<file path="config.mk">
export PLATFORM = ihp-sg13g2
export DESIGN_NAME = branch_resolve_predict_unit
export DESIGN_NICKNAME = d
export VERILOG_FILES = /design/src/rtl/branch_resolve_predict_unit.sv
export SDC_FILE = /design/constraint.sdc
export NUM_CORES = 1
export LEC_CHECK = 0
export ABC_CLOCK_PERIOD_IN_PS = 5400
export BUFFER_PORTS_ARGS = -buffer_cell sg13g2_buf_2
export CAP_MARGIN = 20
export CORE_ASPECT_RATIO = 0.75
export CORE_MARGIN = 20
export CORE_UTILIZATION = 45
export DETAILED_ROUTE_END_ITERATION = 10
export GPL_ROUTABILITY_DRIVEN = 0
export MAX_ROUTING_LAYER = Metal4
export PLACE_DENSITY = 0.75
export SETUP_SLACK_MARGIN = 0.4
export SYNTH_ARGS = -nofsm -noshare
export SYNTH_HDL_FRONTEND = slang
export SYNTH_SLANG_ARGS = --single-unit
</file>
<file path="constraint.sdc">
create_clock -name clk -period 5.4 [get_ports clk]
set_input_delay 1.35 -clock clk [delete_from_list [all_inputs] [get_ports clk]]
set_output_delay 1.35 -clock clk [all_outputs]
set_load 0.02 [all_outputs]
</file>
<file path="src/rtl/branch_resolve_predict_unit.sv">
// branch_resolve_predict_unit
// Resolves conditional branches, JAL and JALR in EX against the prediction
// made at fetch, and raises a registered one-cycle flush plus redirect PC
// when they disagree.
// Optional feature macro: BRANCH_PREDICT_EN. When it is defined, the unit
// contains a direct-mapped BTB with saturating counters. When it is
// undefined, nothing is predicted and every taken control transfer flushes.
module branch_resolve_predict_unit #(
  parameter int XLEN        = 32,
  parameter int BTB_ENTRIES = 16,
  parameter int CTR_BITS    = 2
) (
  input  logic            clk,
  input  logic            reset,
  input  logic [XLEN-1:0] if_pc,
  output logic            pred_taken,
  output logic [XLEN-1:0] pred_target,
  input  logic            ex_valid,
  input  logic [XLEN-1:0] ex_pc,
  input  logic [XLEN-1:0] ex_imm,
  input  logic [XLEN-1:0] ex_alu_result,
  input  logic [1:0]      branch_jump_signal,
  input  logic [2:0]      func_3,
  input  logic            zero_signal,
  input  logic            sign_bit_signal,
  input  logic            sltu_bit_signal,
  input  logic            ex_pred_taken,
  input  logic [XLEN-1:0] ex_pred_target,
  output logic            flush,
  output logic [XLEN-1:0] redirect_pc,
  output logic            branch_jump_mux_signal
);

  localparam logic [1:0] BJ_NONE   = 2'b00;
  localparam logic [1:0] BJ_BRANCH = 2'b01;
  localparam logic [1:0] BJ_JALR   = 2'b11;

  logic            resolve;
  logic            cond_taken;
  logic            actual_taken;
  logic [XLEN-1:0] seq_target;
  logic [XLEN-1:0] jalr_target;
  logic [XLEN-1:0] target;
  logic [XLEN-1:0] fall_through;
  logic            mispredict;

  // Instructions arriving while a flush is in progress are on the wrong path.
  assign resolve = ex_valid && !flush && (branch_jump_signal != BJ_NONE);

  // Evaluate the branch condition from the ALU compare flags.
  always_comb begin
    // NOTE: a default assignment before the case keeps this purely combinational (no latch).
    cond_taken = 1'b0;
    case (func_3)
      3'b000:  cond_taken = zero_signal;
      3'b001:  cond_taken = !zero_signal;
      3'b100:  cond_taken = sign_bit_signal;
      3'b101:  cond_taken = !sign_bit_signal;
      3'b110:  cond_taken = sltu_bit_signal;
      3'b111:  cond_taken = !sltu_bit_signal;
      default: cond_taken = 1'b0;
    endcase
  end

  assign actual_taken = (branch_jump_signal == BJ_BRANCH) ? cond_taken : 1'b1;
  assign seq_target   = ex_pc + ex_imm;
  assign jalr_target  = {ex_alu_result[XLEN-1:1], 1'b0};
  assign target       = (branch_jump_signal == BJ_JALR) ? jalr_target : seq_target;
  assign fall_through = ex_pc + XLEN'(4);

`ifdef BRANCH_PREDICT_EN
  localparam int IDX   = $clog2(BTB_ENTRIES);
  localparam int TAG_W = XLEN - IDX - 2;
  localparam logic [CTR_BITS-1:0] CTR_WEAK_T  = CTR_BITS'(1 << (CTR_BITS - 1));
  localparam logic [CTR_BITS-1:0] CTR_WEAK_NT = CTR_WEAK_T - CTR_BITS'(1);
  localparam logic [CTR_BITS-1:0] CTR_MAX     = {CTR_BITS{1'b1}};

  logic                btb_valid   [BTB_ENTRIES];
  logic [TAG_W-1:0]    btb_tag     [BTB_ENTRIES];
  logic [XLEN-1:0]     btb_target  [BTB_ENTRIES];
  logic                btb_is_jump [BTB_ENTRIES];
  logic [CTR_BITS-1:0] btb_ctr     [BTB_ENTRIES];

  logic [IDX-1:0]      if_idx;
  logic [TAG_W-1:0]    if_tag;
  logic                if_hit;
  logic [IDX-1:0]      ex_idx;
  logic [TAG_W-1:0]    ex_tag;
  logic                ex_hit;
  logic [CTR_BITS-1:0] ctr_cur;
  logic [CTR_BITS-1:0] ctr_next;
  logic                btb_we;
  logic                unused_bits;

  assign if_idx = if_pc[IDX+1:2];
  assign if_tag = if_pc[XLEN-1:IDX+2];
  assign if_hit = btb_valid[if_idx] && (btb_tag[if_idx] == if_tag);

  assign pred_taken  = if_hit && (btb_is_jump[if_idx] || btb_ctr[if_idx][CTR_BITS-1]);
  assign pred_target = pred_taken ? btb_target[if_idx] : '0;

  assign ex_idx  = ex_pc[IDX+1:2];
  assign ex_tag  = ex_pc[XLEN-1:IDX+2];
  assign ex_hit  = btb_valid[ex_idx] && (btb_tag[ex_idx] == ex_tag);
  assign ctr_cur = btb_ctr[ex_idx];

  // A not-taken branch that misses the BTB must not claim an entry.
  assign btb_we = resolve && (ex_hit || actual_taken);

  // Next counter value: saturating step on a hit, weak initial state on allocate.
  always_comb begin
    ctr_next = actual_taken ? CTR_WEAK_T : CTR_WEAK_NT;
    if (ex_hit) begin
      if (actual_taken) ctr_next = (ctr_cur == CTR_MAX) ? ctr_cur : ctr_cur + CTR_BITS'(1);
      else              ctr_next = (ctr_cur == '0)      ? ctr_cur : ctr_cur - CTR_BITS'(1);
    end
  end

  // Valid bits: cleared by reset, set when an entry is written.
  always_ff @(posedge clk) begin
    if (reset) begin
      for (int i = 0; i < BTB_ENTRIES; i++) btb_valid[i] <= 1'b0;
    end else if (btb_we) begin
      // NOTE: non-blocking assignment so every flop samples pre-edge values.
      btb_valid[ex_idx] <= 1'b1;
    end
  end

  // Entry payload: written on resolution, never reset.
  always_ff @(posedge clk) begin
    // NOTE: payload arrays have no reset; an entry is only trusted while its valid bit is set.
    if (btb_we && !reset) begin
      btb_tag[ex_idx]     <= ex_tag;
      btb_target[ex_idx]  <= target;
      btb_is_jump[ex_idx] <= (branch_jump_signal != BJ_BRANCH);
      btb_ctr[ex_idx]     <= ctr_next;
    end
  end

  assign mispredict = resolve &&
                      ((actual_taken != ex_pred_taken) ||
                       (actual_taken && (target != ex_pred_target)));

  assign unused_bits = ^{if_pc[1:0], ex_pc[1:0], ex_alu_result[0]};
`else
  localparam int UNUSED_CFG = BTB_ENTRIES + CTR_BITS;

  logic unused_bits;

  assign pred_taken  = 1'b0;
  assign pred_target = '0;

  // Without a predictor, fetch always falls through, so any taken transfer is a miss.
  assign mispredict = resolve && actual_taken;

  assign unused_bits = ^{if_pc, ex_pred_taken, ex_pred_target, ex_alu_result[0]};
`endif

  // Registered flush pulse and redirect PC; the redirect PC holds between mispredicts.
  always_ff @(posedge clk) begin
    if (reset) begin
      flush       <= 1'b0;
      redirect_pc <= '0;
    end else begin
      flush <= mispredict;
      if (mispredict) redirect_pc <= actual_taken ? target : fall_through;
    end
  end

  assign branch_jump_mux_signal = flush;

endmodule

</file>
---- Word level (Yosys, flattened, before mapping) ----
Index checks and enable logic that the tools add are counted.
word-level totals
  bits in registers ....................... 33
  latch bits .............................. 0
  RAM bits ................................ 0
  ROM bits ................................ 0
  output and inout bits ................... 67
  word-level logic and storage cells ...... 24
  memories kept ........................... 0
operators by class
  add/sub/neg operators ................... 2
  multiply operators ...................... 0
  divide/modulo/power cells ............... 0
  order comparisons ....................... 0
  equal/unequal tests ..................... 7
  shift-type cells ........................ 0
  multiplexer cells ....................... 4
  bitwise operators ....................... 0
  reductions and logical operators ........ 9
operators with widths
  operator                                                         number
  32-bit 2-to-1 mux                                                2
  32-bit by 3-bit adder with 32-bit output, second input constant  1
  32-bit adder                                                     1
  3-bit == test, second input constant                             4
  1-bit case mux with 6 select lines                               1
  1-bit logical NOT                                                4
  3-bit by 1-bit == test with 1-bit output, second input constant  1
  1-bit logical AND                                                3
  3-bit logical NOT                                                1
  2-bit by 1-bit == test with 1-bit output, second input constant  1
  2-bit == test, second input constant                             1
  2-bit nonzero test                                               1
  1-bit 2-to-1 mux                                                 1

---- Depth between registers and ports, before layout ----
Gate-level depths: netlist of run 1.
  word-level depth ........................ 4
  mapped depth ............................ 13

---- Least setup slack after synthesis of run 1 ----
No wires, ideal clock.
  path kind ............................... input-to-reg
  start ................................... input ex_imm[11]
  end ..................................... register redirect_pc[31]
  setup time .............................. 0.121 ns
  arrival ................................. 2.743 ns
  slack ................................... 2.536 ns
  cell stages on the path ................. 12
  cells stage by stage .................... buf_2 nand3_1 and4_1 o21ai_1 a221oi_1 nand4_1 a21oi_2 a21oi_1 nor3_2 mux2_1 a21o_1 a21oi_2
on the way
  cells in the longest elaborated chain, start to end .. 3
RTL lines
  element               RTL line  RTL
  from (decl)           20        input logic [XLEN-1:0] ex_imm,
  32-bit adder          66        assign seq_target = ex_pc + ex_imm;
  32-bit 2-to-1 mux     68        assign target = (branch_jump_signal == BJ_JALR) ? jalr_target : seq_target;
  32-bit 2-to-1 mux     166       if (mispredict) redirect_pc <= actual_taken ? target : fall_through;
  to (signal assigned)  166
  to (decl)             30        output logic [XLEN-1:0] redirect_pc,
Every way passes these cells.
A chain may end at the register's enable or synchronous reset.

---- Worst setup path in the final report of run 1 ----
  start ................................... input ex_imm[0]
  end ..................................... register redirect_pc[31]
Same word-level chain as after synthesis.

==> qor.csv, run 1 <==
metric;value;unit
RSZ-0062 raised after global routing;no;
ranking of synthesized cells by area;dfrbpq_1, xnor2_1, o21ai_1;
nets@finish;885;
routed len/inst;23.6;um
tap cells;0;
gr usage total;11.7;%
final setup fails;0;
drt drc;0;
Arrival @ worst endpoint;3.17;ns
TritonCTS Buffers;9;
Critical Path Stages;12;
Seq pwr share;45.4;%
total power;0.805;mW
pins over their fanout limit;0;
Setup crit start;ex_imm[0];
Avg Cell Area, Syn;12.0;um^2
crit end category;flop;
WHS;0.289;ns
part of the power in the clock network;24.7;%
starting density of the core;46.4;%
PD cells;100;nW/um^2
total grt overflow;0;
Yosys top cell by area;dfrbpq_1;
P_sw;0.222;mW
Detail Route Antenna Nets;0;
final setup margin;2.27;ns
Int Power;0.583;mW
status;finished clean;
Core Footprint;14200;um^2
vias per cell;5.38;
Hold Path Stages;2;
initial antenna violation count;0;
clock-pin slew on the worst setup and hold paths;0.03;ns
Worst-Skew Late Latency;0.17;ns
CTS H-Tree Depth;3;
crit-path most repeated cell;a21oi_2;
Slew HR;84.3;%
top cell type's share of synthesized area;24.5;%
First DRT Iteration DRCs;153;
Hold Vio Cnt, Final;0;
Worst path max stage delay;0.28;ns
TritonRoute pass-1 iters;4;
min Tclk post-route;3.13;ns
Antenna diodes;0;
Gate power share;29.9;%
Crit Path Max Fanout;5;
Sw Share;27.6;%
Final Skew;0.00150;ns
final instance area;8040;um^2
post-synthesis sequential area ratio;24.5;%
Seq cells post-synth;33;
worst reg2reg path depth;7;
CP max stage cell;nand4_1;
DP Wirelength;14.6;mm
die height;145;um
Final Max Slew Viols;0;
min-delay worst type;reg2reg;
worst setup path category;in2reg;
max_cap viols;0;
pin count of the biggest net entering global routing;9;
CTS tree;built;
worst r2r src;branch_jump_mux_signal$_SDFF_PP0_;
R2R Setup Slk;3.95;ns
startpoint types;input pin;
I/O Buffers;139;
Worst Path Buf+Inv;1;
DP Worst Slack;2.09;ns
Die ar.;26000;um^2
CTS Hold Bufs;0;
number of global-route vias before repair;3936;
Worst Max-Slew Pin Slew;0.393;ns
Mapped Cells;549;
num ports;239;
cell at the root of the clock tree;buf_8;
CTS Sinks;33;
Leak;416;nW
cell chain of the critical path;buf_2 -> a21o_1 -> a21oi_2 -> a221oi_1 -> o21ai_1 -> nand4_1 -> a21oi_2 -> a21oi_1 -> nor3_2 -> mux2_1 -> a21o_1 -> a21oi_2;
Area Overhead vs Synth;22.0;%
via count;3862;
WL final;17.0;mm
DP Area;7790;um^2
Critical Path RT;5.44;ns
first-pass GRT wire length;25.8;mm
fmax;319;MHz
Yosys warnings;1;
Bufs on Longest Clock Path;2;
Worst VDD drop;0.00127;V
family with the most delay on the worst path;compound AO/OA/AOI/OAI gates;
Resize count post-CTS;0;
die width;180;um
# rows;27;
Final period util;58.0;%
hold_sp;redirect_pc[23]$_SDFFE_PP0P_;
ratio of cells with drive above 1 in the final layout;21.6;%
post-synthesis cell type count;34;
setup TNS;0;ns
Setup Buffers After CTS;0;
synthesized area;6590;um^2
-- per-stage QoR --
step                cells  util, %
finish                718     56.6
global placement      702     54.8
global route          718     56.6
detailed placement    702     54.8
floorplan             613        -
CTS                   718     56.6
-- worst reg2reg max path: cells and delay by family, from the launching register on --
kind | cells | stage delay [ns]
and+or+nand+nor | 2 | 0.47
buffers and inverters | 2 | 0.39
AOI/OAI and AO/OA | 3 | 0.27
DFF | 1 | 0.19
-- synth_stat cells, drive strengths merged --
library cell  count
buf              70
nand2            64
o21ai            62
a21oi            59
nor2             59
xnor2            41
dfrbpq           33
nor3             22
inv              21
nand3            19
xor2             16
and2             13
a221oi           11
a21o              8
nand2b            8
and3              7
or2               6
a22oi             5
mux2              5
nand4             4
or3               4
nand3b            3
nor2b             3
nor4              3
and4              1
tiehi             1
tielo             1
-- cells in the final DEF, fill, tap and decap left out, drive strengths merged --
| cell type | instances |
|---|---|
| inv | 28 |
| or3 | 4 |
| nor4 | 3 |
| xor2 | 16 |
| nor2 | 59 |
| a221oi | 11 |
| o21ai | 62 |
| or2 | 6 |
| nand4 | 4 |
| dfrbpq | 33 |
| and2 | 13 |
| buf | 168 |
| nor3 | 22 |
| and4 | 1 |
| tielo | 33 |
| a22oi | 5 |
| a21o | 8 |
| nor2b | 3 |
| a21oi | 59 |
| nand2b | 8 |
| and3 | 7 |
| xnor2 | 41 |
| nand3b | 3 |
| nand3 | 19 |
| tiehi | 33 |
| mux2 | 5 |
| nand2 | 64 |
-- worst paths after layout --
path	endpoint
min	redirect_pc[23]$_SDFFE_PP0P_
max	redirect_pc[31]$_SDFFE_PP0P_
min reg2reg	redirect_pc[23]$_SDFFE_PP0P_
max reg2reg	redirect_pc[25]$_SDFFE_PP0P_
-- final cells by class --
type,count,area [um^2]
multi-input cells,423,4170
repair buffers,159,1410
flip-flops and latches,33,1620
clock inverters,7,38.1
clock buffers,9,212
tie cells,66,479
inverters,21,114
fillers,872,6170
-- state kept, by name (all words and copies together), names as in the netlist --
register                count
branch_jump_mux_signal      1
redirect_pc                32
-- power by group through the flow --
stage | sequential, mW | combinational, mW | clock, mW
2_1_floorplan | 0.380 | 0.156 | 0
3_3_place_gp | 0.368 | 0.232 | 0
3_5_place_dp | 0.369 | 0.238 | 0
4_1_cts | 0.366 | 0.239 | 0.203
5_1_grt | 0.367 | 0.266 | 0.213
6_report | 0.366 | 0.241 | 0.199
-- cell families after synthesis --
kind of cell	Yosys count	synth area share, %
simple gates	216	27.6
flops	33	24.5
xor+xnor	57	12.6
buf+inv	91	11.9
other cells	2	0.220
mux	5	1.38
compound gates	145	21.8
-- routing by layer --
layer   vias to the layer above  wire [um]  global-route usage [%]  share of wire [%]
Metal2                     1687       8890                    20.2                 52
Metal4                        0        212                       0                1.2
Metal1                     2111          -                       -                  -
Metal3                       64       7880                    14.4                 46
Metal5                        -          0                       -                  0
Power figures use the tool's default switching activity.
==> inputs of run 2 (changes only) <==
- ABC_AREA: unset -> 1
- ABC_CLOCK_PERIOD_IN_PS: 5400 -> 2700
- CORE_UTILIZATION: 45 -> 41
- clock period: 5.4 -> 2.7 ns (I/O delays scaled with it)
==> qor.csv, run 2 <==
metric;value;unit;change
status;finished, violations left;;was finished clean
failing checks;negative setup slack;;
Die ar.;24700;um^2;was 26000 um^2
Mapped Cells;507;;was 549
ys flop type;dfrbpq_1;;unchanged
die height;141;um;was 145 um
TritonRoute pass-1 iters;5;;was 4
nets@finish;1186;;was 885
pins over their fanout limit;0;;unchanged
Detail Route Antenna Nets;0;;unchanged
Arrival @ worst endpoint;3.93;ns;was 3.17 ns
clock-pin slew on the worst setup and hold paths;0.04;ns;was 0.03 ns
crit end category;flop;;unchanged
most numerous cell in the Yosys netlist;nand2_1;;unchanged
Worst-Skew Late Latency;0.23;ns;was 0.17 ns
max reg flops;32;;unchanged
CTS Sinks;33;;unchanged
PD cells;165;nW/um^2;was 100 nW/um^2
Worst path max stage delay;0.13;ns;was 0.28 ns
Crit Path Max Fanout;2;;was 5
Worst VDD drop;0.00772;V;was 0.00127 V
commonest cells after routing, fill and taps aside;buf_1, buf_2, nand2_1;;was buf_2, nand2_1, o21ai_1
Avg Cell Area, Syn;11.0;um^2;was 12.0 um^2
CTS tree;built;;unchanged
Final Skew;0.00513;ns;was 0.00150 ns
top post-synthesis cells by count;nand2_1, a21oi_1, inv_1, buf_1, nand3_1;;was nand2_1, o21ai_1, nor2_1, a21oi_1, buf_1
tap cells;0;;unchanged
I/O Buffers;139;;unchanged
total grt overflow;0;;unchanged
worst setup path category;in2reg;;unchanged
final setup margin;-1.12;ns;was 2.27 ns
RSZ-0062 raised after global routing;yes;;was no
CTS H-Tree Depth;3;;unchanged
routed len/inst;22.1;um;was 23.6 um
cell at the root of the clock tree;buf_4;;was buf_8
vias per cell;5.19;;was 5.38
Leak;278;nW;was 416 nW
number of global-route vias before repair;5018;;was 3936
post-synthesis cell type count;25;;was 34
startpoint types;input pin;;unchanged
post-synthesis sequential area ratio;28.9;%;was 24.5%
CTS Hold Bufs;0;;unchanged
Slew HR;91.2;%;was 84.3%
First DRT Iteration DRCs;387;;was 153
first-pass GRT wire length;32.1;mm;was 25.8 mm
Final period util;142;%;
crit-path most repeated cell;buf_1;;was a21oi_2
Biggest register;redirect_pc;;unchanged
min Tclk post-route;3.82;ns;
num ports;239;;unchanged
die width;175;um;was 180 um
CP max stage cell;nand3_1;;was nand4_1
Area Overhead vs Synth;76.1;%;was 22.0%
fmax;262;MHz;
Antenna diodes;0;;unchanged
Core Footprint;13200;um^2;was 14200 um^2
ranking of synthesized cells by area;dfrbpq_1, nand2_1, a21oi_1;;was dfrbpq_1, xnor2_1, o21ai_1
starting density of the core;42.4;%;was 46.4%
Bufs on Longest Clock Path;2;;unchanged
top cell type's share of synthesized area;28.9;%;was 24.5%
gr usage total;15.8;%;was 11.7%
Yosys top cell by area;dfrbpq_1;;unchanged
DP Worst Slack;-1.00;ns;was 2.09 ns
synthesized area;5600;um^2;was 6590 um^2
Hold Vio Cnt, Final;0;;unchanged
DP Wirelength;13.7;mm;was 14.6 mm
commonest non-fill, non-tap cell in the layout;buf_1;;was buf_2
Critical Path RT;2.81;ns;was 5.44 ns
FILL cells;628;;was 872
initial antenna violation count;0;;unchanged
R2R Setup Slk;1.23;ns;was 3.95 ns
Yosys warnings;1;;unchanged
drt drc;0;;unchanged
min-delay worst type;reg2reg;;unchanged
TritonCTS Buffers;9;;unchanged
Final Max Slew Viols;0;;unchanged
# rows;26;;was 27
WL final;22.5;mm;was 17.0 mm
via count;5291;;was 3862
final setup fails;21;;was 0
setup TNS;-16.69;ns;was 0 ns
pin count of the biggest net entering global routing;9;;unchanged
Worst Max-Slew Pin Slew;0.220;ns;was 0.393 ns
Seq cells post-synth;33;;unchanged
ratio of cells with drive above 1 in the final layout;23.9;%;was 21.6%
max_cap viols;0;;unchanged
total power;1.63;mW;was 0.805 mW
==> run 2: layer usage <==
layer | part of all wire [%] | wire, um | vias up | track usage (%)
Metal5 | 0 | 0 | - | -
Metal2 | 48 | 10800 | 2305 | 29.4
Metal3 | 40 | 9060 | 407 | 16.8
Metal1 | - | - | 2579 | -
Metal4 | 12 | 2700 | 0 | 0.787
==> run 2: final cells by class <==
| cell class | instances | area, um^2 | share of cell area, % |
|---|---|---|---|
| inverters | 59 | 330 | 3.35 |
| multi-input cells | 363 | 3340 | 33.9 |
| clock buffers | 9 | 131 | 1.32 |
| clock inverters | 7 | 38.1 | 0.386 |
| repair buffers | 482 | 3930 | 39.8 |
| tie cells | 66 | 479 | 4.86 |
| flip-flops and latches | 33 | 1620 | 16.4 |
==> run 2: kinds of logic after synthesis <==
logic type	Yosys count	synth area share, %
AOI/OAI and AO/OA	116	19.1
xor gates and xnor gates	7	1.81
buffers and inverters	109	12.3
DFF	33	28.9
other	2	0.259
and+or+nand+nor	240	37.6
==> run 2: final timing paths <==
check	cells past startpoint	to	startpoint
max	44	redirect_pc[17]$_SDFFE_PP0P_	ex_pc[0]
min	2	redirect_pc[0]$_SDFFE_PP0P_	redirect_pc[0]$_SDFFE_PP0P_
min reg2reg	2	redirect_pc[0]$_SDFFE_PP0P_	redirect_pc[0]$_SDFFE_PP0P_
max reg2reg	7	redirect_pc[13]$_SDFFE_PP0P_	branch_jump_mux_signal$_SDFF_PP0_
==> run 2: where the power goes <==
group / internal (mW) / switching, mW
logic: 0.302 / 0.334
registers: 0.713 / 0.0165
clock network: 0.130 / 0.134
total: 1.15 / 0.485
==> run 2: metrics by stage <==
step	instance area (um^2)	std cells	hold slack, ns	util, %
floorplan	6060	571	0.325	-
global placement	7660	756	0.277	58.0
detailed placement	7660	756	0.280	58.0
CTS	9570	1001	0.293	72.5
global route	9860	1019	0.314	74.7
finish	9860	1019	0.298	74.7
==> run 2: critical path, delay by kind of cell <==
family,cells,cell delay [ns]
and+or+nand+nor,18,1.42
AOI/OAI and AO/OA,2,0.13
buffers and inverters,24,1.69
==> run 2: repair_timing <==
item | 4_1_cts | 5_1_grt
pin swaps | 8 | 28
gates resized for setup | 10 | 60
setup buffers | 229 | 18
setup endpoints to repair | 16 | 22
==> inputs of run 3 (changes only) <==
- CTS_BUF_LIST: unset -> sg13g2_buf_16
==> qor.csv, run 3 (synthesis gave the netlist of run 2 again) <==
metric;value;unit;change
final setup fails;22;;was 21
Bufs on Longest Clock Path;2;;unchanged
Hold Crit Endpoint;redirect_pc[0]$_SDFFE_PP0P_;;unchanged
die height;141;um;unchanged
crit end category;flop;;unchanged
status;finished, violations left;;unchanged
nets@finish;1196;;was 1186
tap cells;0;;unchanged
Leak;271;nW;was 278 nW
commonest cells after routing, fill and taps aside;buf_1, buf_2, nand2_1;;unchanged
commonest non-fill, non-tap cell in the layout;buf_1;;unchanged
Biggest register;redirect_pc;;unchanged
Crit Path Max Fanout;2;;unchanged
CTS Sinks;33;;unchanged
Antenna diodes;0;;unchanged
startpoint types;input pin;;unchanged
Slew HR;91.2;%;about the same
failing checks;negative setup slack;;unchanged
I/O Buffers;139;;unchanged
CP max stage cell;nand3_1;;unchanged
RSZ-0062 raised after global routing;yes;;unchanged
Critical Path Stages;39;;was 44
Worst path max stage delay;0.16;ns;was 0.13 ns
part of the power in the clock network;33.0;%;was 16.2%
Worst-Skew Late Latency;0.16;ns;was 0.23 ns
final instance area;10200;um^2;was 9860 um^2
crit-path most repeated cell;nand2_2;;was buf_1
PD cells;204;nW/um^2;was 165 nW/um^2
final std cells w/o fill;1029;;was 1019
Sw Share;27.1;%;was 29.7%
worst setup path category;in2reg;;unchanged
P_sw;0.565;mW;was 0.485 mW
Worst VDD drop;0.00313;V;was 0.00772 V
CTS Hold Bufs;0;;unchanged
First DRT Iteration DRCs;534;;was 387
max reg flops;32;;unchanged
Final Max Slew Viols;0;;unchanged
TritonCTS Buffers;9;;unchanged
cell at the root of the clock tree;buf_16;;was buf_4
CTS H-Tree Depth;3;;unchanged
hold_sp;redirect_pc[0]$_SDFFE_PP0P_;;unchanged
min Tclk post-route;4.08;ns;was 3.82 ns
FILL cells;575;;was 628
Arrival @ worst endpoint;4.12;ns;was 3.93 ns
Die ar.;24700;um^2;unchanged
Core Footprint;13200;um^2;unchanged
RR Endpoint;redirect_pc[16]$_SDFFE_PP0P_;;was redirect_pc[13]$_SDFFE_PP0P_
DP Wirelength;13.7;mm;unchanged
min-delay worst type;reg2reg;;unchanged
Final Skew;0.00392;ns;was 0.00513 ns
TritonRoute pass-1 iters;5;;unchanged
R2R Setup Slk;1.10;ns;was 1.23 ns
num ports;239;;unchanged
DP Area;7660;um^2;unchanged
Seq pwr share;35.3;%;was 44.8%
Hold Vio Cnt, Final;0;;unchanged
worst reg2reg path depth;7;;unchanged
Hold Path Stages;2;;unchanged
Worst Max-Slew Pin Slew;0.221;ns;was 0.220 ns
first-pass GRT wire length;32.4;mm;was 32.1 mm
fmax;245;MHz;was 262 MHz
dpl cells;756;;unchanged
total grt overflow;0;;unchanged
vias per cell;5.39;;was 5.19
pins over their fanout limit;0;;unchanged
WL final;23.9;mm;was 22.5 mm
Gate power share;31.7;%;was 39.0%
initial antenna violation count;0;;unchanged
Critical Path RT;2.74;ns;was 2.81 ns
WHS;0.293;ns;was 0.298 ns
Int Power;1.52;mW;was 1.15 mW
CTS tree;built;;unchanged
gr usage total;16.0;%;was 15.8%
starting density of the core;42.4;%;unchanged
Final period util;151;%;was 142%
clock-pin slew on the worst setup and hold paths;0.02;ns;was 0.04 ns
Detail Route Antenna Nets;0;;unchanged
pin count of the biggest net entering global routing;9;;unchanged
number of global-route vias before repair;5033;;was 5018
ratio of cells with drive above 1 in the final layout;25.0;%;was 23.9%
DP Worst Slack;-1.00;ns;unchanged
via count;5544;;was 5291
max_cap viols;0;;unchanged
die width;175;um;unchanged
family with the most delay on the worst path;simple AND/OR/NAND/NOR gates;;was buffers and inverters
total power;2.08;mW;was 1.63 mW
Worst Path Buf+Inv;3;;was 24
drt drc;0;;unchanged
final setup margin;-1.38;ns;was -1.12 ns
# rows;26;;unchanged
routed len/inst;23.2;um;was 22.1 um
Setup crit start;ex_imm[0];;was ex_pc[0]
worst r2r src;branch_jump_mux_signal$_SDFF_PP0_;;unchanged
Area Overhead vs Synth;82.4;%;was 76.1%
run 3: cell count changes in the layout (fill, tap and decap cells not counted):
cell	previous run	this run
buf_8	1	2
buf_2	186	198
buf_16	2	10
buf_1	293	291
a21oi_1	71	72
nand2_1	100	98
buf_4	9	0
nand2_2	29	31
a21oi_2	10	9
run 3: timing repair:
item | in CTS | in global routing
setup buffers | 227 | 30
setup endpoints to repair | 17 | 24
gates resized for setup | 11 | 71
pin swaps | 7 | 23
run 3: final cells by class:
cell class | count | area (um^2) | share of cell area (%)
clock buffers | 9 | 408 | 4.00
multi-input cells | 363 | 3340 | 32.7
clock inverters | 7 | 38.1 | 0.373
repair buffers | 492 | 4000 | 39.2
flip-flops and latches | 33 | 1620 | 15.8
tie cells | 66 | 479 | 4.69
inverters | 59 | 330 | 3.23
run 3: tightest hold or removal path: stages (launching register included):
cell	delay [ns]
dfrbpq_1	0.17
nand3_1	0.04
o21ai_1	0.04
run 3: how the worst max path moves through the flow:
stage / endpoint / slack (ns)
after CTS: redirect_pc[30]$_SDFFE_PP0P_ / -0.76
final: redirect_pc[31]$_SDFFE_PP0P_ / -1.38
after floorplan: redirect_pc[31]$_SDFFE_PP0P_ / -0.54
after global routing: redirect_pc[31]$_SDFFE_PP0P_ / -1.66
after global placement: redirect_pc[31]$_SDFFE_PP0P_ / -0.80
after detailed placement: redirect_pc[30]$_SDFFE_PP0P_ / -1.00
run 3: power groups by stage:
stage | logic, mW | clock network [mW] | registers, mW
2_1_floorplan | 0.230 | 0 | 0.757
3_3_place_gp | 0.407 | 0 | 0.735
3_5_place_dp | 0.419 | 0 | 0.737
4_1_cts | 0.546 | 0.690 | 0.732
5_1_grt | 0.710 | 0.710 | 0.736
6_report | 0.660 | 0.688 | 0.734
run 3: metrics by stage:
step / util (%) / setup TNS (ns)
final: 77.3 / -21.34
after floorplan: - / -2.71
after CTS: 74.5 / -11.27
after detailed placement: 58.0 / -7.74
after global placement: 58.0 / -5.52
after global routing: 77.3 / -26.35
run 3: routing by layer:
metal	wire [um]	vias up	part of all wire (%)	global-route usage, %
Metal3	9730	461	41	16.9
Metal2	11200	2485	47	30.0
Metal4	2990	0	13	0.656
Metal1	-	2598	-	-
Metal5	0	-	0	-
